`src/rtl/div_if.sv`:
```
// Handshake and operand/result bundle between the execute stage and div_unit.
interface div_if #(
    parameter int unsigned XLEN = 32
);
    logic            enable;
    logic            clear;
    logic            op_div;
    logic            op_divu;
    logic            op_rem;
    logic            op_remu;
    logic [XLEN-1:0] rdata1;
    logic [XLEN-1:0] rdata2;
    logic [XLEN-1:0] result;
    logic            ready;
    logic            busy;

    modport master (
        output enable, clear, op_div, op_divu, op_rem, op_remu, rdata1, rdata2,
        input  result, ready, busy
    );

    modport slave (
        input  enable, clear, op_div, op_divu, op_rem, op_remu, rdata1, rdata2,
        output result, ready, busy
    );
endinterface

```
`src/rtl/div_unit.sv`:
```
// Iterative radix-2 restoring divider: DIV/DIVU/REM/REMU, one quotient bit per cycle.
// Divide-by-zero and signed overflow are resolved at start without iterating.
module div_unit #(
    parameter int unsigned XLEN = 32
) (
    input logic  clock,
    input logic  reset,
    div_if.slave bus
);
    localparam int unsigned CW = $clog2(XLEN);

    typedef enum logic [1:0] {IDLE, BUSY, DONE} state_t;

    state_t          state, state_nxt;
    logic [CW-1:0]   cnt, cnt_nxt;
    logic [XLEN-1:0] dvd, dvd_nxt;
    logic [XLEN-1:0] dvs, dvs_nxt;
    logic [XLEN-1:0] rem, rem_nxt;
    logic [XLEN-1:0] result_q, result_nxt;
    logic            neg_q, neg_q_nxt;
    logic            neg_r, neg_r_nxt;
    logic            is_rem, is_rem_nxt;
    logic            ready_q, ready_nxt;
    logic            busy_q, busy_nxt;

    function automatic logic [XLEN-1:0] negate(input logic [XLEN-1:0] x);
        return ~x + XLEN'(1);
    endfunction

    // Start decode and special-case detection on the live operands
    logic            op_ok_c, signed_op_c, rem_op_c, a_neg_c, b_neg_c;
    logic            div_zero_c, ovf_c;
    logic [XLEN-1:0] abs_a_c, abs_b_c;

    assign op_ok_c     = $onehot({bus.op_div, bus.op_divu, bus.op_rem, bus.op_remu});
    assign signed_op_c = bus.op_div | bus.op_rem;
    assign rem_op_c    = bus.op_rem | bus.op_remu;
    assign a_neg_c     = signed_op_c & bus.rdata1[XLEN-1];
    assign b_neg_c     = signed_op_c & bus.rdata2[XLEN-1];
    assign abs_a_c     = a_neg_c ? negate(bus.rdata1) : bus.rdata1;
    assign abs_b_c     = b_neg_c ? negate(bus.rdata2) : bus.rdata2;
    assign div_zero_c  = (bus.rdata2 == '0);
    assign ovf_c       = signed_op_c && (bus.rdata1 == {1'b1, {(XLEN-1){1'b0}}})
                         && (bus.rdata2 == '1);

    // One restoring step; the extra top bit keeps large unsigned remainders exact
    logic [XLEN:0]   rem_sh_c, diff_c;
    logic            q_bit_c;
    logic [XLEN-1:0] rem_step_c, dvd_step_c;

    assign rem_sh_c   = {rem, dvd[XLEN-1]};
    assign diff_c     = rem_sh_c - {1'b0, dvs};
    assign q_bit_c    = ~diff_c[XLEN];
    assign rem_step_c = q_bit_c ? diff_c[XLEN-1:0] : rem_sh_c[XLEN-1:0];
    assign dvd_step_c = {dvd[XLEN-2:0], q_bit_c};

    always_comb begin
        state_nxt  = state;
        cnt_nxt    = cnt;
        dvd_nxt    = dvd;
        dvs_nxt    = dvs;
        rem_nxt    = rem;
        result_nxt = result_q;
        neg_q_nxt  = neg_q;
        neg_r_nxt  = neg_r;
        is_rem_nxt = is_rem;
        ready_nxt  = 1'b0;
        busy_nxt   = 1'b0;

        case (state)
            IDLE: begin
                if (bus.enable && op_ok_c) begin
                    is_rem_nxt = rem_op_c;
                    if (div_zero_c) begin
                        result_nxt = rem_op_c ? bus.rdata1 : '1;
                        state_nxt  = DONE;
                        ready_nxt  = 1'b1;
                    end else if (ovf_c) begin
                        result_nxt = rem_op_c ? '0 : bus.rdata1;
                        state_nxt  = DONE;
                        ready_nxt  = 1'b1;
                    end else begin
                        dvd_nxt   = abs_a_c;
                        dvs_nxt   = abs_b_c;
                        rem_nxt   = '0;
                        cnt_nxt   = CW'(XLEN - 1);
                        neg_q_nxt = a_neg_c ^ b_neg_c;
                        neg_r_nxt = a_neg_c;
                        state_nxt = BUSY;
                        busy_nxt  = 1'b1;
                    end
                end
            end
            BUSY: begin
                rem_nxt  = rem_step_c;
                dvd_nxt  = dvd_step_c;
                cnt_nxt  = cnt - CW'(1);
                busy_nxt = 1'b1;
                if (cnt == '0) begin
                    state_nxt = DONE;
                    ready_nxt = 1'b1;
                    busy_nxt  = 1'b0;
                    if (is_rem) result_nxt = neg_r ? negate(rem_step_c) : rem_step_c;
                    else        result_nxt = neg_q ? negate(dvd_step_c) : dvd_step_c;
                end
            end
            DONE:    state_nxt = IDLE;
            default: state_nxt = IDLE;
        endcase

        // Flush wins over any start or completion this cycle
        if (bus.clear) begin
            state_nxt  = IDLE;
            ready_nxt  = 1'b0;
            busy_nxt   = 1'b0;
            result_nxt = result_q;
        end
    end

    always_ff @(posedge clock or negedge reset) begin
        if (!reset) begin
            state    <= IDLE;
            cnt      <= '0;
            dvd      <= '0;
            dvs      <= '0;
            rem      <= '0;
            result_q <= '0;
            neg_q    <= 1'b0;
            neg_r    <= 1'b0;
            is_rem   <= 1'b0;
            ready_q  <= 1'b0;
            busy_q   <= 1'b0;
        end else begin
            state    <= state_nxt;
            cnt      <= cnt_nxt;
            dvd      <= dvd_nxt;
            dvs      <= dvs_nxt;
            rem      <= rem_nxt;
            result_q <= result_nxt;
            neg_q    <= neg_q_nxt;
            neg_r    <= neg_r_nxt;
            is_rem   <= is_rem_nxt;
            ready_q  <= ready_nxt;
            busy_q   <= busy_nxt;
        end
    end

    assign bus.result = result_q;
    assign bus.ready  = ready_q;
    assign bus.busy   = busy_q;
endmodule

```
`src/flat_wrapper.sv`:
```
// flat-port wrapper written by rule: the top's interface ports become plain ports
module div_unit_flat 
#(
    parameter int unsigned XLEN = 32
)
  (clock, reset, bus_enable, bus_clear, bus_op_div, bus_op_divu, bus_op_rem, bus_op_remu, bus_rdata1, bus_rdata2, bus_result, bus_ready, bus_busy);
  div_if #(.XLEN(XLEN)) bus_i ();
  input logic clock;
  input logic reset;
  input wire logic [$bits(bus_i.enable)-1:0] bus_enable;
  input wire logic [$bits(bus_i.clear)-1:0] bus_clear;
  input wire logic [$bits(bus_i.op_div)-1:0] bus_op_div;
  input wire logic [$bits(bus_i.op_divu)-1:0] bus_op_divu;
  input wire logic [$bits(bus_i.op_rem)-1:0] bus_op_rem;
  input wire logic [$bits(bus_i.op_remu)-1:0] bus_op_remu;
  input wire logic [$bits(bus_i.rdata1)-1:0] bus_rdata1;
  input wire logic [$bits(bus_i.rdata2)-1:0] bus_rdata2;
  output wire logic [$bits(bus_i.result)-1:0] bus_result;
  output wire logic [$bits(bus_i.ready)-1:0] bus_ready;
  output wire logic [$bits(bus_i.busy)-1:0] bus_busy;
  assign bus_i.enable = bus_enable;
  assign bus_i.clear = bus_clear;
  assign bus_i.op_div = bus_op_div;
  assign bus_i.op_divu = bus_op_divu;
  assign bus_i.op_rem = bus_op_rem;
  assign bus_i.op_remu = bus_op_remu;
  assign bus_i.rdata1 = bus_rdata1;
  assign bus_i.rdata2 = bus_rdata2;
  assign bus_result = bus_i.result;
  assign bus_ready = bus_i.ready;
  assign bus_busy = bus_i.busy;
  div_unit #(.XLEN(XLEN)) u_core (.clock(clock), .reset(reset), .bus(bus_i));
endmodule
```
`config.mk`:
```
export PLATFORM = ihp-sg13g2
export DESIGN_NAME = div_unit_flat
export DESIGN_NICKNAME = d
export VERILOG_FILES = /design/src/rtl/div_if.sv /design/src/rtl/div_unit.sv /design/src/flat_wrapper.sv
export SDC_FILE = /design/constraint.sdc
export NUM_CORES = 1
export LEC_CHECK = 0
export BUFFER_PORTS_ARGS = -buffer_cell sg13g2_buf_2
export CAP_MARGIN = 20
export CORE_ASPECT_RATIO = 0.75
export CORE_MARGIN = 20
export CORE_UTILIZATION = 57
export DETAILED_ROUTE_END_ITERATION = 8
export PLACE_DENSITY = 0.81
export SLEW_MARGIN = 15
export SYNTH_ARGS = -nofsm -noshare
export SYNTH_HDL_FRONTEND = slang
export SYNTH_SLANG_ARGS = --single-unit
```
`constraint.sdc`:
```
create_clock -name clock -period 3.41 [get_ports clock]
set_input_delay 0.682 -clock clock [delete_from_list [all_inputs] [get_ports clock]]
set_output_delay 0.682 -clock clock [all_outputs]
set_load 0.02 [all_outputs]
```
==> out/qor.csv <==
metric,value,unit
outcome,"finished, violations left",
violations,max-fanout violations,
cts_made_buffers,49,
dieArea,60100,um^2
vias,13898,
cp-end-kind,flop,
rsz0062_at_grt,false,
path_common_cell,or4_1,
drc,0,
synth_cell_type_count,37,
core,41100,um^2
total_power,10.0,mW
critPathBufInv,1,
worst_pin_slew,0.607,ns
setup_slack,0.177,ns
peakVddDrop,10.0,mV
antenna_found_initial,0,
wl_metal2,27.6,mm
grt_pass1_vias,13372,
critPathSlowestCell,o21ai_1,
clockBufferDepth,3,
place.port_buffers,105,
clock_latency,0.37,ns
grt_max_degree,17,
finalCriticalPeriod,3.23,ns
cp.arrival,3.48,ns
drtAntennaViolNets,0,
relSlewSlack,75.8,%
grt.overflow.total,0,
tapCellCount,0,
netlist_area,23900,um^2
grt_use_total,12.0,%
p_leak,1100,nW
utilization,62.9,%
drive_gt1_share,10.6,%
wl_metal3,24.7,mm
cts_sinks,140,
yosysWarnings,1,
place_ws,-0.0414,ns
diodes,0,
die_h,217,um
cts-htree-levels,5,
r2r-start,u_core.rem[3]$_DFFE_PN0P_,
ys_top_cells_by_count,"227 x o21ai_1, 197 x nand2_1, 156 x buf_1, 140 x dfrbpq_1, 131 x nor2_1",
cp_top_family,simple AND/OR/NAND/NOR gates,
viasPerCell,6.85,
hp-class,flop to flop,
tns,0,ns
timing.max_cap.violations,0,
fin_nets,2090,
crit_end,u_core.bus.result[31]$_DFFE_PN0P_,
finalHoldViolCount,0,
power_density,388,nW/um^2
std_cell_rows,46,
synth.largest_area_cell,dfrbpq_1,
ioPinCount,106,
netlist.area_leader.share,28.7,%
clk_pin_slew,0.03,ns
drt-initial-drc-count,1018,
skew,0.0110,ns
required,3.66,ns
grt_pass1_wl,87.9,mm
r2r-end,u_core.bus.result[31]$_DFFE_PN0P_,
synth_nets,1947,
drv_fanout,1,
start_util,58.2,%
avgSynthCellArea,12.7,um^2
synth.yosys.seq_area_share,28.7,%
gp_congestion,0.515,
routed_wl,56.7,mm
min_period_over_period,94.8,%
slew_viol_final,0,
fmax,0.309,GHz
holdBufCountCts,0,
postSynthCellCount,1875,
firstDrtPassIters,5,
yosys-top-cells-area,"dfrbpq_1 29%, o21ai_1 8.6%, xnor2_1 7.2%",
reg2reg_depth,16,
avgRoutedWirePerCell,28.0,um
area_growth,8.05,%
startpoint,u_core.rem[3]$_DFFE_PN0P_,
synth_most_common_cell,o21ai_1,
hpwl,44.8,mm
cts_tree,done,
rrSetupSlack,0.18,ns
cp.depth,16,
worstPathCellList,xnor2_1 -> nand4_1 -> a221oi_1 -> or3_1 -> buf_1 -> a21oi_1 -> o21ai_1 -> mux2_1 -> o21ai_1 -> a22oi_1 -> or4_1 -> or4_1 -> or4_1 -> or3_1 -> or4_1 -> nand3_1,
cp-start-kind,flop,
wl_metal4,4.37,mm
slowest_delay,0.28,ns
synthFlopType,dfrbpq_1,
clock-root-buffer,buf_8,
crit_type,flop to flop,
synth_seq_cells,140,
cp_max_fo,7,
die_w,276,um
finalSetupViolCount,0,
==> layer usage <==
layer / track usage [%] / up-vias / part of all wire [%]
Metal1: - / 6764 / -
Metal2: 29.5 / 6377 / 49
Metal5: 0 / - / 0.049
Metal3: 19.2 / 749 / 44
Metal4: 0.628 / 8 / 7.7
==> worst register-to-register path: stages (launching register included) <==
cell	delay (ns)
dfrbpq_1	0.26
xnor2_1	0.15
nand4_1	0.21
a221oi_1	0.13
or3_1	0.15
buf_1	0.17
a21oi_1	0.10
o21ai_1	0.28
mux2_1	0.23
o21ai_1	0.05
a22oi_1	0.11
or4_1	0.25
or4_1	0.28
or4_1	0.27
or3_1	0.20
or4_1	0.22
nand3_1	0.04
==> flip-flops by register name, summed over array words and instances (netlist names) <==
signal,cells
u_core.bus.busy,1
u_core.bus.ready,1
u_core.bus.result,32
u_core.cnt,5
u_core.dvd,32
u_core.dvs,32
u_core.is_rem,1
u_core.neg_q,1
u_core.neg_r,1
u_core.rem,32
u_core.state,2
==> cells in the final DEF (no fill, tap or decap), drive strengths merged, types with 19 or more instances in the layout <==
| cell type | n |
|---|---|
| a21o | 21 |
| a21oi | 118 |
| a221oi | 40 |
| a22oi | 71 |
| and2 | 28 |
| and3 | 19 |
| buf | 396 |
| dfrbpq | 140 |
| inv | 118 |
| nand2 | 198 |
| nand2b | 45 |
| nand3 | 61 |
| nand4 | 30 |
| nor2 | 133 |
| nor2b | 43 |
| nor3 | 47 |
| nor4 | 38 |
| o21ai | 227 |
| or2 | 21 |
| xnor2 | 118 |
| xor2 | 40 |
==> final cells by class <==
cell class / instances / area, um^2
clock buffers: 49 / 1500
clock inverters: 12 / 65.3
fillers: 2146 / 15200
inverters: 106 / 577
multi-input cells: 1374 / 14000
flip-flops and latches: 140 / 6860
repair buffers: 347 / 2820
==> where the power goes <==
part / switching, mW / internal [mW] / total [mW]
registers: 0.342 / 2.75 / 3.09
clock network: 0.641 / 1.40 / 2.04
logic: 2.96 / 1.94 / 4.90
total: 3.95 / 6.09 / 10.0
==> how the worst min path moves through the flow <==
stage	cells past startpoint	start	to	slack, ns
detailed placement	2	u_core.bus.result[9]$_DFFE_PN0P_	u_core.bus.result[9]$_DFFE_PN0P_	0.28
global placement	1	u_core.cnt[2]$_DFFE_PN0P_	u_core.cnt[2]$_DFFE_PN0P_	0.28
global route	1	u_core.cnt[2]$_DFFE_PN0P_	u_core.cnt[2]$_DFFE_PN0P_	0.30
CTS	2	u_core.bus.result[9]$_DFFE_PN0P_	u_core.bus.result[9]$_DFFE_PN0P_	0.28
floorplan	1	u_core.cnt[2]$_DFFE_PN0P_	u_core.cnt[2]$_DFFE_PN0P_	0.26
finish	2	u_core.bus.result[15]$_DFFE_PN0P_	u_core.bus.result[15]$_DFFE_PN0P_	0.28
==> cells by family (layout without fill, tap and decap cells) <==
kind of cell,after synthesis,count (layout),share of synthesized area [%]
AOI/OAI and AO/OA,477,477,20.0
xor gates and xnor gates,158,158,9.60
buffers and inverters,361,514,12.8
DFF,140,140,28.7
muxes,17,17,1.29
and+or+nand+nor,722,722,27.6
==> through the flow <==
stage,instance area [um^2],hold WS [ns],cells
final,25800,0.284,2028
after global routing,25800,0.303,2028
after CTS,25800,0.283,2022
after detailed placement,24200,0.276,1961
after global placement,24200,0.275,1961
after floorplan,23900,0.260,1875
==> repair_timing <==
action / CTS / global route
gates resized for setup: 0 / 2
endpoints found under the setup margin: 0 / 20
setup buffers: 0 / 6
Power figures use the tool's default switching activity.
